===== src/rtl/mem_arb_pkg.sv =====
// Shared constants, state encoding and index helpers for mem_arbiter.
package mem_arb_pkg;

   localparam int unsigned DEF_ADDR_W = 16;
   localparam int unsigned DEF_DATA_W = 8;
   localparam int unsigned MAX_NREQ   = 8;

   typedef enum logic [0:0] {
      ARB_FREE,
      ARB_LOCKED
   } arb_state_e;

   // Index reached by stepping 'off' places from 'base' in a ring of 'n' slots.
   // Callers keep base < n and off < n, so one subtraction is enough.
   function automatic int unsigned wrap_idx(input int unsigned base,
                                            input int unsigned off,
                                            input int unsigned n);
      int unsigned sum;
      sum = base + off;
      return (sum >= n) ? (sum - n) : sum;
   endfunction

endpackage


===== src/rtl/mem_arbiter_rr_pick.sv =====
// Combinational round-robin picker: first asserted request at or after i_ptr wins.
module mem_arbiter_rr_pick
   import mem_arb_pkg::*;
#(
   parameter int unsigned NREQ  = 2,
   parameter int unsigned PTR_W = $clog2(NREQ)
) (
   input  logic [NREQ-1:0]  i_req,
   input  logic [PTR_W-1:0] i_ptr,
   output logic [NREQ-1:0]  o_gnt,
   output logic [PTR_W-1:0] o_idx,
   output logic             o_valid
);

   // Scan from the pointer, wrapping, and stop at the first hit.
   always_comb begin
      o_gnt   = '0;
      o_idx   = '0;
      o_valid = 1'b0;
      for (int unsigned k = 0; k < NREQ; k++) begin
         if (!o_valid && i_req[wrap_idx(int'(i_ptr), k, NREQ)]) begin
            o_valid = 1'b1;
            o_gnt[wrap_idx(int'(i_ptr), k, NREQ)] = 1'b1;
            o_idx = PTR_W'(wrap_idx(int'(i_ptr), k, NREQ));
         end
      end
   end

endmodule


===== src/rtl/mem_arbiter.sv =====
// Round-robin arbiter sharing one single-port, 1-cycle-read memory among NREQ clients.
// Optional MEM_ARB_LOCK_EN adds a per-requester lock input that pins the grant to
// one requester for atomic read-modify-write sequences.
module mem_arbiter
   import mem_arb_pkg::*;
#(
   parameter int unsigned NREQ   = 2,
   parameter int unsigned ADDR_W = DEF_ADDR_W,
   parameter int unsigned DATA_W = DEF_DATA_W
) (
   input  logic                   i_clk,
   input  logic                   i_rst,
   input  logic [NREQ-1:0]        i_req,
   input  logic [NREQ-1:0]        i_req_we,
   input  logic [NREQ*ADDR_W-1:0] i_req_addr,
   input  logic [NREQ*DATA_W-1:0] i_req_wdata,
`ifdef MEM_ARB_LOCK_EN
   input  logic [NREQ-1:0]        i_lock,
`endif
   output logic [NREQ-1:0]        o_gnt,
   output logic [NREQ-1:0]        o_rvalid,
   output logic [DATA_W-1:0]      o_rdata,
   output logic [ADDR_W-1:0]      o_mem_addr,
   output logic [DATA_W-1:0]      o_mem_data_in,
   output logic                   o_mem_we,
   output logic                   o_mem_re,
   input  logic [DATA_W-1:0]      i_mem_data_out
);

   localparam int unsigned PTR_W = $clog2(NREQ);

   if (NREQ < 2 || NREQ > MAX_NREQ) begin : g_bad_nreq
      $error("mem_arbiter: NREQ must be in 2..%0d", MAX_NREQ);
   end

   logic [PTR_W-1:0] r_ptr;
   logic [NREQ-1:0]  r_rd_owner;

   logic [NREQ-1:0]  w_req_eff;
   logic [NREQ-1:0]  w_pick_gnt;
   logic [PTR_W-1:0] w_idx;
   logic             w_pick_valid;
   logic             w_grant;
   logic [PTR_W-1:0] w_ptr_next;

`ifdef MEM_ARB_LOCK_EN
   arb_state_e       r_state;
   logic [PTR_W-1:0] r_lock_idx;

   // While locked only the lock owner can win; others are masked out.
   always_comb begin
      w_req_eff = i_req;
      if (r_state == ARB_LOCKED) begin
         w_req_eff = i_req & (NREQ'(1) << r_lock_idx);
      end
   end
`else
   assign w_req_eff = i_req;
`endif

   mem_arbiter_rr_pick #(
      .NREQ  (NREQ),
      .PTR_W (PTR_W)
   ) u_rr_pick (
      .i_req   (w_req_eff),
      .i_ptr   (r_ptr),
      .o_gnt   (w_pick_gnt),
      .o_idx   (w_idx),
      .o_valid (w_pick_valid)
   );

   assign w_grant    = w_pick_valid && !i_rst;
   assign w_ptr_next = PTR_W'(wrap_idx(int'(w_idx), 1, NREQ));

   // Memory command straight from the winner; idle drives zeros.
   always_comb begin
      o_gnt         = '0;
      o_mem_addr    = '0;
      o_mem_data_in = '0;
      o_mem_we      = 1'b0;
      o_mem_re      = 1'b0;
      if (w_grant) begin
         o_gnt      = w_pick_gnt;
         o_mem_addr = i_req_addr[int'(w_idx)*ADDR_W +: ADDR_W];
         if (i_req_we[w_idx]) begin
            o_mem_we      = 1'b1;
            o_mem_data_in = i_req_wdata[int'(w_idx)*DATA_W +: DATA_W];
         end else begin
            o_mem_re = 1'b1;
         end
      end
   end

   // Reset masks rvalid immediately so an in-flight read is dropped the same cycle.
   assign o_rvalid = i_rst ? '0 : r_rd_owner;
   assign o_rdata  = i_mem_data_out;

   // Pointer, lock state and read-owner tag updates.
   always_ff @(posedge i_clk) begin
      if (i_rst) begin
         r_ptr      <= '0;
         r_rd_owner <= '0;
`ifdef MEM_ARB_LOCK_EN
         r_state    <= ARB_FREE;
         r_lock_idx <= '0;
`endif
      end else begin
         r_rd_owner <= o_mem_re ? (o_gnt & ~i_req_we) : '0;
`ifdef MEM_ARB_LOCK_EN
         case (r_state)
            ARB_FREE: begin
               if (w_grant) begin
                  r_ptr <= w_ptr_next;
                  if (i_lock[w_idx]) begin
                     r_state    <= ARB_LOCKED;
                     r_lock_idx <= w_idx;
                  end
               end
            end
            ARB_LOCKED: begin
               // Pointer stays frozen until the owner releases the lock.
               if (!i_lock[r_lock_idx]) begin
                  r_state <= ARB_FREE;
                  r_ptr   <= PTR_W'(wrap_idx(int'(r_lock_idx), 1, NREQ));
               end
            end
            default: r_state <= ARB_FREE;
         endcase
`else
         if (w_grant) begin
            r_ptr <= w_ptr_next;
         end
`endif
      end
   end

endmodule


===== config.mk =====
export PLATFORM = asap7
export DESIGN_NAME = mem_arbiter
export DESIGN_NICKNAME = d
export VERILOG_FILES = /design/src/rtl/mem_arb_pkg.sv /design/src/rtl/mem_arbiter_rr_pick.sv /design/src/rtl/mem_arbiter.sv
export SDC_FILE = /design/constraint.sdc
export NUM_CORES = 1
export LEC_CHECK = 0
export BUFFER_PORTS_ARGS = -buffer_cell BUFx2_ASAP7_75t_R
export CAP_MARGIN = 20
export CORE_MARGIN = 0.75
export CORE_UTILIZATION = 39
export CORNER = WC
export CTS_CLUSTER_DIAMETER = 40
export DETAILED_ROUTE_END_ITERATION = 12
export PLACE_DENSITY_LB_ADDON = 0.15
export SLEW_MARGIN = 20
export SYNTH_ARGS = -nofsm -noshare
export SYNTH_HDL_FRONTEND = slang
export SYNTH_HIERARCHICAL = 1
export SYNTH_MINIMUM_KEEP_SIZE = 0
export SYNTH_SLANG_ARGS = --single-unit

===== constraint.sdc =====
# times in ps, capacitances in fF
create_clock -name i_clk -period 620 [get_ports i_clk]
set_input_delay 62 -clock i_clk [delete_from_list [all_inputs] [get_ports i_clk]]
set_output_delay 62 -clock i_clk [all_outputs]
set_load 5 [all_outputs]

==> impl_results.md, run 1 <==
* Nets@finish at 248
* Actual slew at the worst max-slew pin at 166 ps
* Port bufs at 83
* Syn Area/Cell at 0.0981 um^2
* Critical-path maximum fanout at 30
* Status: finished, final reports clean
* Ys Warns at 33
* Syn Inst Count at 115
* Critical-path top delay cell: OA21x2
* Worst-Skew Late Latency at 50 ps
* Die height at 6.88 um
* Crit-path leading delay family: buffers and inverters
* First-pass GRT wire length at 505 um
* Maximum vdd drop at 0.666 mV
* Overflow after GRT at 0
* Fraction of layout cells with a size suffix above 1 at 77.8%
* Synthesized flop and latch total at 3
* Area Overhead vs Synth at 49.1%
* CP max stage delay at 103 ps
* Final core occ at 61.4%
* Synth top area cells: AND2x2 32%, AO21x1 19%, DFFHQNx1 7.8%
* CTS tree: done
* Clock Path Buffers at 2
* Worst setup EP type: output pin
* Net Switching at 0.0000143 W
* Final Skew at 1.86 ps
* Num Clock Sinks at 3
* Mapped Area at 11.3 um^2
* Setup ws final at 99.9 ps
* Drt pass-1 iters at 2
* Crit path time final at 520 ps
* CTS Buf Count at 3
* RSZ-0062 raised after global routing: no
* Die Wd at 6.88 um
* Post-synth top area share at 31.8%
* Total GRT Usage at 7.90%
* Rows at 19
* Max-slew headroom at 48.0%
* Max Cap Viol at 0
* Prevailing post-synth register cell: DFFHQNx1
* CTS Hold Bufs at 0
* DRC viols at 0
* Sequential area share after synthesis at 7.75%
* Core Box Area at 27.4 um^2
* Worst hold path class: in2reg
* Synthesized Nets at 177
* Post-synth top area cell: AND2x2
* Non-Filler Instances at 223
* Placer Congestion at 0.501
* Htree depth at 1
* Worst Setup Start Kind: flop
* Vias per std cell at 5.42
* Routed length per instance at 1.41 um
* Switching portion of total power at 38.9%
* I/O Pins at 100
* CP Buf/Inv Count at 3
* Vias at 1,209
* Fmax at 1920 MHz
* Post-CTS setup buffer count at 0
* Final Cycle Share at 83.9%
* Req. time, crit path at 558 ps
* Pwr dens at 2180 mW/mm^2
* Placed Instances at 219
* Largest net degree at the start of global routing at 31
* Crit-path cells: INVx1 -> OA21x2 -> INVx4 -> NAND2x1 -> AND3x1 -> BUFx2
* Crit Path Class: reg2out
* FF-to-FF setup slack at 219 ps
* CP arrival at 458 ps
* Clock slew at reported path FFs at 14 ps
* Cts repair resizes at 0
* Final Max Tran Viols at 0
* Combinational share of power at 66.7%
* Internal power at 0.0000222 W
* Initial DRC count at 25
* Sum Neg Setup Slack at 0 ps
* Fill count at 183
* Placed wire-length estimate at 262 um
* Clock power frac at 20.0%
* Share of synthesized registers carrying an async set or reset at 0%
* Die Area at 47.3 um^2
* Hold Vio Cnt, Final at 0
* DRT Wirelength at 314 um
* Final ANT Viol Nets at 0
* Starting density of the core at 41.1%
* Worst slack at placement at 156 ps
* Worst Hold Slack at 51.8 ps
* Root Driver: BUFx2
* Most frequent cell after synthesis: AND2x2
* # diodes at 0
* Final Setup Violations at 0
* Top cells by count, synth: 41 x AND2x2, 24 x AO21x1, 11 x BUFx2, 8 x AND3x2
* P_leak at 241 nW
* Reg power frac at 13.3%
* Post-synth cell types at 22
* Vias in the first global route at 1,330
-- flip-flops by register name, summed over array words and instances (netlist names) --
| register | count |
|---|---|
| r_rd_owner | 2 |
| r_ptr | 1 |
-- layer usage --
metal	part of all wire (%)	routed length (um)	global-route usage, %
M2	32	102	14.9
M3	43	135	14.6
M4	13	42	3.89
M5	11	34	5.54
M6	0	0	0
M7	0	0	0
-- worst paths after layout --
| check | startpoint | end | cells after the start |
|---|---|---|---|
| max | r_ptr | o_mem_re | 6 |
| min | i_req_we[1] | r_rd_owner[1] | 3 |
| max reg2reg | r_ptr | r_rd_owner[1] | 5 |
| min reg2reg | r_ptr | r_ptr | 2 |
-- power groups by stage --
stage	Combinational (W)	Clock [W]	Sequential, W
global placement	0.0000243	0	0.00000499
floorplan	0.0000206	0	0.00000499
global route	0.0000257	0.00000781	0.00000489
CTS	0.0000247	0.00000746	0.00000489
detailed placement	0.0000246	0	0.00000499
finish	0.0000245	0.00000734	0.00000489
-- through the flow --
step | cell area [um^2] | total power [W]
floorplan | 11.3 | 0.0000256
global placement | 16.5 | 0.0000293
detailed placement | 16.5 | 0.0000296
CTS | 16.8 | 0.0000370
global route | 16.8 | 0.0000384
finish | 16.8 | 0.0000367
-- kinds of logic after synthesis --
logic type	count (synthesis)	share of synthesized area, %
and+or+nand+nor	61	49.9
AOI/OAI and AO/OA	28	22.6
buffers and inverters	23	19.8
DFF	3	7.75
-- worst reg2reg max path, stage by stage (launching register included) --
cell	delay [ps]
DFFHQNx1	72
INVx1	28
OA21x2	103
INVx4	77
NAND2x1	44
AND4x2	56
-- cells in the final DEF, fill, tap and decap left out, drive strengths merged --
cell type and instances:
AND2 42, AND3 12, AND4 1, AO21 24, AOI21 1, BUF 87, DFFHQN 3, INV 6
NAND2 3, NOR2 2, OA21 1, OA211 1, OAI21 1, OR2 1
-- layout make-up --
| type | instances | area (um^2) | area share, % |
|---|---|---|---|
| Tap cell | 38 | 1.11 | 6.59 |
| Sequential cell | 3 | 0.875 | 5.20 |
| Multi-Input combinational cell | 89 | 8.18 | 48.6 |
| Inverter | 6 | 0.321 | 1.91 |
| Clock buffer | 4 | 0.292 | 1.73 |
| Timing Repair Buffer | 83 | 6.05 | 36.0 |
Power figures use the tool's default switching activity.
==> run 2: changes to the inputs <==
Settings changed: CORE_UTILIZATION 39 to 33.
Clock period 620 ps to 458 ps, I/O delays scaled along.
==> run 2 against run 1 <==
Net effect: non-clock buffer count increased by 6; combinational power increased by 42%; power grew 40%; sequential power rose by 37%; clock-buffer cell count unchanged; first-iteration DRC count shrank 48%; wire length up 8.9%; sequential share of layout area is 0.24 points lower; largest power group unchanged.
==> impl_results.md, run 2 (same netlist as run 1, synthesis figures left out) <==
* Final Max Tran Viols at 0 (unchanged)
* Root Driver: BUFx2
* Largest net degree at the start of global routing at 28 (-9.7%)
* Critical-path maximum fanout at 6 (-80%)
* Nets@finish at 255 (+2.8%)
* Most flops, register: r_rd_owner
* Final Skew at 1.75 ps (-0.111 ps)
* Worst hold path class: in2reg
* Worst setup EP type: output pin
* Num Clock Sinks at 3 (unchanged)
* Max reg flops at 2 (unchanged)
* Final Cycle Share at 95.9%
* CTS tree: done
* Port bufs at 83 (unchanged)
* Crit Path Class: reg2out
* Final ANT Viol Nets at 0 (unchanged)
* DRC viols at 0 (unchanged)
* Sum Neg Setup Slack at 0 ps (unchanged)
* Final Setup Violations at 0 (unchanged)
* Htree depth at 1 (unchanged)
* Routed length per instance at 1.46 um (+3.8%)
* P_leak at 255 nW (+5.9%)
* Req. time, crit path at 412 ps (-146 ps)
* Crit path time final at 439 ps
* Clock slew at reported path FFs at 15 ps (about the same)
* Status: finished, final reports clean
* Fmax at 2280 MHz
* Core Box Area at 33.1 um^2 (+21%)
* Worst Setup Start Kind: flop
* Hold Vio Cnt, Final at 0 (unchanged)
* Actual slew at the worst max-slew pin at 106 ps (-60.7 ps)
* Overflow after GRT at 0 (unchanged)
* Clock Path Buffers at 2 (unchanged)
* Biggest regs: r_rd_owner (2), r_ptr (1)
* Total GRT Usage at 7.88% (-0.016 points)
* Hold Path Depth at 3 (unchanged)
* Commonest non-fill, non-tap cell in the layout: BUFx2
* Maximum vdd drop at 1.41 mV (+110%)
* Area Overhead vs Synth at 56.5%
* Initial DRC count at 13 (-48%)
* Die height at 7.35 um (+6.8%)
* Critical-path top delay cell: DFFHQNx1
* DRT Wirelength at 342 um (+8.9%)
* Rows at 21 (+2)
* Crit-path cells: INVx2 -> OA21x2 -> BUFx3 -> AND2x2 -> AO21x1 -> AND3x2 -> BUFx2
* RSZ-0062 raised after global routing: no
* Placed Instances at 224 (+2.3%)
* Max-slew headroom at 66.9% (+19 points)
* CTS Buf Count at 3 (unchanged)
* Placer Congestion at 0.499 (-0.48%)
* # diodes at 0 (unchanged)
* Vias at 1,280 (+5.9%)
* Fraction of layout cells with a size suffix above 1 at 79.2% (+1.3 points)
* CP max stage delay at 80 ps (-23 ps)
* First-pass GRT wire length at 529 um (+4.8%)
* I/O Pins at 100 (unchanged)
* Vias per std cell at 5.47 (+0.90%)
* Fill count at 227 (+24%)
* Worst-Skew Late Latency at 49 ps (about the same)
* Non-Filler Instances at 234 (+4.9%)
* Drt pass-1 iters at 2 (unchanged)
* Starting density of the core at 34.1% (-7.0 points)
* Path depth of the worst reg2reg path at 5 (unchanged)
* Most frequent cells in the layout: 90 x BUFx2, 41 x AND2x2, 24 x AO21x1, 8 x AND3x2, 4 x AND3x1
* Placed wire-length estimate at 260 um (-0.61%)
* Max Cap Viol at 0 (unchanged)
* Die Wd at 7.35 um (+6.8%)
* CP arrival at 393 ps (-65 ps)
* Pwr dens at 2920 mW/mm^2 (+34%)
* Vias in the first global route at 1,305 (-1.9%)
* Die Area at 54.0 um^2 (+14%)
-- run 2: metal layers --
| metal | track usage (%) | routed length (um) | vias up |
|---|---|---|---|
| M7 | 0 | 0 | - |
| M6 | 0.127 | 0 | 0 |
| M5 | 4.17 | 36 | 2 |
| M4 | 3.89 | 45 | 67 |
| M3 | 16.0 | 149 | 111 |
| M2 | 14.5 | 110 | 580 |
| M1 | - | - | 520 |
-- run 2: final cells by class --
cell class / count / area (um^2) / share of cell area [%]
multi-input cells: 90 / 8.28 / 46.9
repair buffers: 89 / 6.65 / 37.7
well taps: 42 / 1.22 / 6.94
flip-flops and latches: 3 / 0.875 / 4.95
inverters: 6 / 0.335 / 1.90
clock buffers: 4 / 0.292 / 1.65
-- run 2: repair_timing --
| action | 4_1_cts | 5_1_grt |
|---|---|---|
| setup buffers | 3 | 2 |
| gates resized for setup | 0 | 2 |
| pin swaps | 1 | 1 |
| endpoints found under the setup margin | 26 | 9 |
| hold buffers | 0 | 0 |
| gates cloned | 1 | 0 |
-- run 2: through the flow --
step	total power [W]	setup WS (ps)	util, %	instance area (um^2)	hold slack (ps)
final	0.0000515	18.9	53.4	17.7	36.0
after global routing	0.0000541	3.71	53.4	17.7	34.7
after CTS	0.0000514	3.47	52.7	17.4	35.2
after detailed placement	0.0000402	17.4	50.6	16.7	89.5
after global placement	0.0000398	27.9	50.6	16.7	89.2
after floorplan	0.0000346	105	-	11.3	57.1
-- run 2: critical path, delay by kind of cell (launching register included) --
kind / cells / cell delay, ps
buffers and inverters: 3 / 108
AOI/OAI and AO/OA: 2 / 84
DFF: 1 / 80
and+or+nand+nor: 2 / 70
-- run 2: worst paths after layout --
| kind | from | end | slack, ps |
|---|---|---|---|
| max | r_ptr | o_mem_data_in[4] | 19 |
| min | i_req_we[1] | r_rd_owner[1] | 36 |
| max reg2reg | r_ptr | r_rd_owner[1] | 134 |
| min reg2reg | r_ptr | r_ptr | 124 |
-- run 2: power by group --
part | total (W) | internal [W] | switching (W) | leakage [nW]
registers | 0.00000668 | 0.00000652 | 0.000000151 | 8.14
clock network | 0.00000990 | 0.00000677 | 0.00000313 | 3.77
logic | 0.0000349 | 0.0000180 | 0.0000167 | 244
total | 0.0000515 | 0.0000313 | 0.0000199 | 255
==> run 3: changes to the inputs <==
Settings changed: BUFFER_PORTS_ARGS -buffer_cell BUFx2_ASAP7_75t_R to -buffer_cell BUFx3_ASAP7_75t_R.
==> run 3 against run 2 <==
Net effect: register-to-register slack got worse by 9 ps; final cell count fell by 1.7%; critical endpoint unchanged; clock skew rose by 0.19 ps; largest cell class unchanged; largest power group unchanged; global-route usage fell by 0.89 points; maximum frequency fell by 0.34%; wire length fell by 9.6%; clock power fell by 0.7%; critical path depth did not move; clock-buffer cell count did not move; die area did not move; power rose by 4.4%; flip-flop and latch count did not move.
==> impl_results.md, run 3 (same netlist as run 1, synthesis figures left out) <==
* Status: finished, final reports clean
* Req. time, crit path at 412 ps (about the same)
* Final Setup Violations at 0 (unchanged)
* Hold Path Depth at 3 (unchanged)
* Max Cap Viol at 0 (unchanged)
* Die height at 7.35 um (unchanged)
* Worst r2r dst: r_rd_owner[1]
* Placer Congestion at 0.476 (-4.5%)
* Crit-path leading delay family: buffers and inverters
* Worst-Skew Late Latency at 50 ps (about the same)
* Clock slew at reported path FFs at 14 ps (about the same)
* Drt pass-1 iters at 2 (unchanged)
* Setup ws final at 17.4 ps (-1.49 ps)
* Htree depth at 1 (unchanged)
* M3 WL post-DR at 133 um (-11%)
* Flip-flop and latch area at 0.875 um^2 (unchanged)
* Largest net degree at the start of global routing at 28 (unchanged)
* Fraction of layout cells with a size suffix above 1 at 78.2% (-0.98 points)
* Final Max Tran Viols at 0 (unchanged)
* CTS Hold Bufs at 0 (unchanged)
* Area Overhead vs Synth at 64.1%
* I/O Pins at 100 (unchanged)
* Core Box Area at 33.1 um^2 (unchanged)
* DRC viols at 0 (unchanged)
* Max-slew headroom at 68.1% (+1.1 points)
* CP arrival at 395 ps (about the same)
* # diodes at 0 (unchanged)
* Commonest non-fill, non-tap cell in the layout: BUFx3
* Critical-path top delay cell: DFFHQNx1
* Routed length per instance at 1.34 um (-8.1%)
* Placed wire-length estimate at 265 um (+2.0%)
* M2 wire length at 98 um (-11%)
* Sum Neg Setup Slack at 0 ps (unchanged)
* DR WL M4 at 36 um (-20%)
* Most frequent cells in the layout: 83 x BUFx3, 41 x AND2x2, 24 x AO21x1, 8 x AND3x2, 5 x BUFx2
* Actual slew at the worst max-slew pin at 102 ps (-3.66 ps)
* Starting density of the core at 34.1% (unchanged)
* RSZ-0062 raised after global routing: no
* Hold Path Origin: i_req_we[1]
* Hold Vio Cnt, Final at 0 (unchanged)
* Final ANT Viol Nets at 0 (unchanged)
* First-pass GRT wire length at 489 um (-7.6%)
* Rows at 21 (unchanged)
* Final Skew at 1.94 ps (+0.189 ps)
* CTS tree: done
* Vias at 1,196 (-6.6%)
* P_leak at 300 nW (+17%)
* Final core occ at 56.0% (+2.6 points)
* CTS Buf Count at 3 (unchanged)
* Clock Path Buffers at 2 (unchanged)
* Maximum vdd drop at 1.50 mV (+6.9%)
* Overflow after GRT at 0 (unchanged)
* Initial DRC count at 9 (-4)
* CP max stage delay at 71 ps (-9 ps)
* Total Power at 0.0000538 W (+4.4%)
* Die Wd at 7.35 um (unchanged)
* Worst slack at placement at 41.4 ps (+24.0 ps)
* Total GRT Usage at 7.00% (-0.89 points)
* Hold Path End: r_rd_owner[1]
* Num Clock Sinks at 3 (unchanged)
* Critical-path maximum fanout at 11 (+5)
* Path depth of the worst reg2reg path at 5 (unchanged)
* Vias in the first global route at 1,286 (-1.5%)
* Crit Path Class: reg2out
* Worst Setup Start Kind: flop
* DRT Wirelength at 309 um (-9.6%)
* Vias per std cell at 5.20 (-4.9%)
* Crit-path cells: INVx1 -> OA21x2 -> BUFx6f -> AND2x2 -> AO21x1 -> AND3x2 -> BUFx3
* CP Depth at 7 (unchanged)
* Worst hold path class: in2reg
* RR Startpoint: r_ptr
* Final Cycle Share at 96.2% (+0.32 points)
* Area of the multi-input gates at 8.18 um^2 (-1.2%)
* Port bufs at 83 (unchanged)
* Most flops, register: r_rd_owner
* Max reg flops at 2 (unchanged)
* Die Area at 54.0 um^2 (unchanged)
* Fill count at 197 (-13%)
* Fmax at 2270 MHz (-0.34%)
* Pwr dens at 2900 mW/mm^2 (-0.47%)
* Biggest regs: r_rd_owner (2), r_ptr (1)
* Crit path time final at 441 ps (+1.49 ps)
* Worst setup EP type: output pin
* CP Buf/Inv Count at 3 (unchanged)
* Root Driver: BUFx2
* FF-to-FF setup slack at 125 ps (-9 ps)
* Nets@finish at 251 (-1.6%)
[run 3: layout make-up]
type / instances / share of cell area [%]
clock buffer: 4 / 1.57
timing repair buffer: 86 / 41.2
multi-input combinational: 89 / 44.2
sequential: 3 / 4.72
tap: 42 / 6.61
inverter: 6 / 1.73
[run 3: stage by stage]
step	cell area (um^2)	hold WS, ps	std cells
finish	18.5	31.8	230
global route	18.5	31.6	230
detailed placement	18.0	86.0	224
CTS	18.5	31.6	230
floorplan	11.3	57.1	115
global placement	18.0	84.6	224
[run 3: worst reg2reg max path: cells and delay by family (launching register included)]
| kind | cells | stage delay (ps) |
|---|---|---|
| buffers and inverters | 2 | 77 |
| AND/OR/NAND/NOR | 2 | 96 |
| flip-flops | 1 | 71 |
| AO/OA/AOI/OAI | 1 | 68 |
[run 3: routing by layer]
metal | global-route usage (%) | vias to the layer above | part of all wire [%]
M1 | - | 510 | -
M6 | 0.127 | 0 | 0
M7 | 0 | - | 0
M3 | 14.1 | 98 | 43
M2 | 13.1 | 518 | 32
M4 | 2.60 | 68 | 12
M5 | 4.60 | 2 | 13
[run 3: how the worst max path moves through the flow]
stage / from / endpoint / slack [ps]
2_1_floorplan: r_ptr / o_mem_data_in[0] / 105
4_1_cts: r_ptr / o_mem_data_in[2] / 14
3_3_place_gp: r_ptr / o_mem_data_in[0] / 49
6_report: r_ptr / o_mem_data_in[4] / 17
3_5_place_dp: r_ptr / o_mem_data_in[0] / 41
5_1_grt: r_ptr / o_mem_data_in[2] / 0.7
[run 3: what timing repair did]
item                       CTS  global route
setup endpoints to repair   25             0
resized for setup            0             0
setup buffers                2             0
[run 3: power breakdown]
group | internal [W] | switching, W
Clock | 0.00000677 | 0.00000306
Sequential | 0.00000652 | 0.0000000903
Combinational | 0.0000208 | 0.0000162
Total | 0.0000341 | 0.0000194
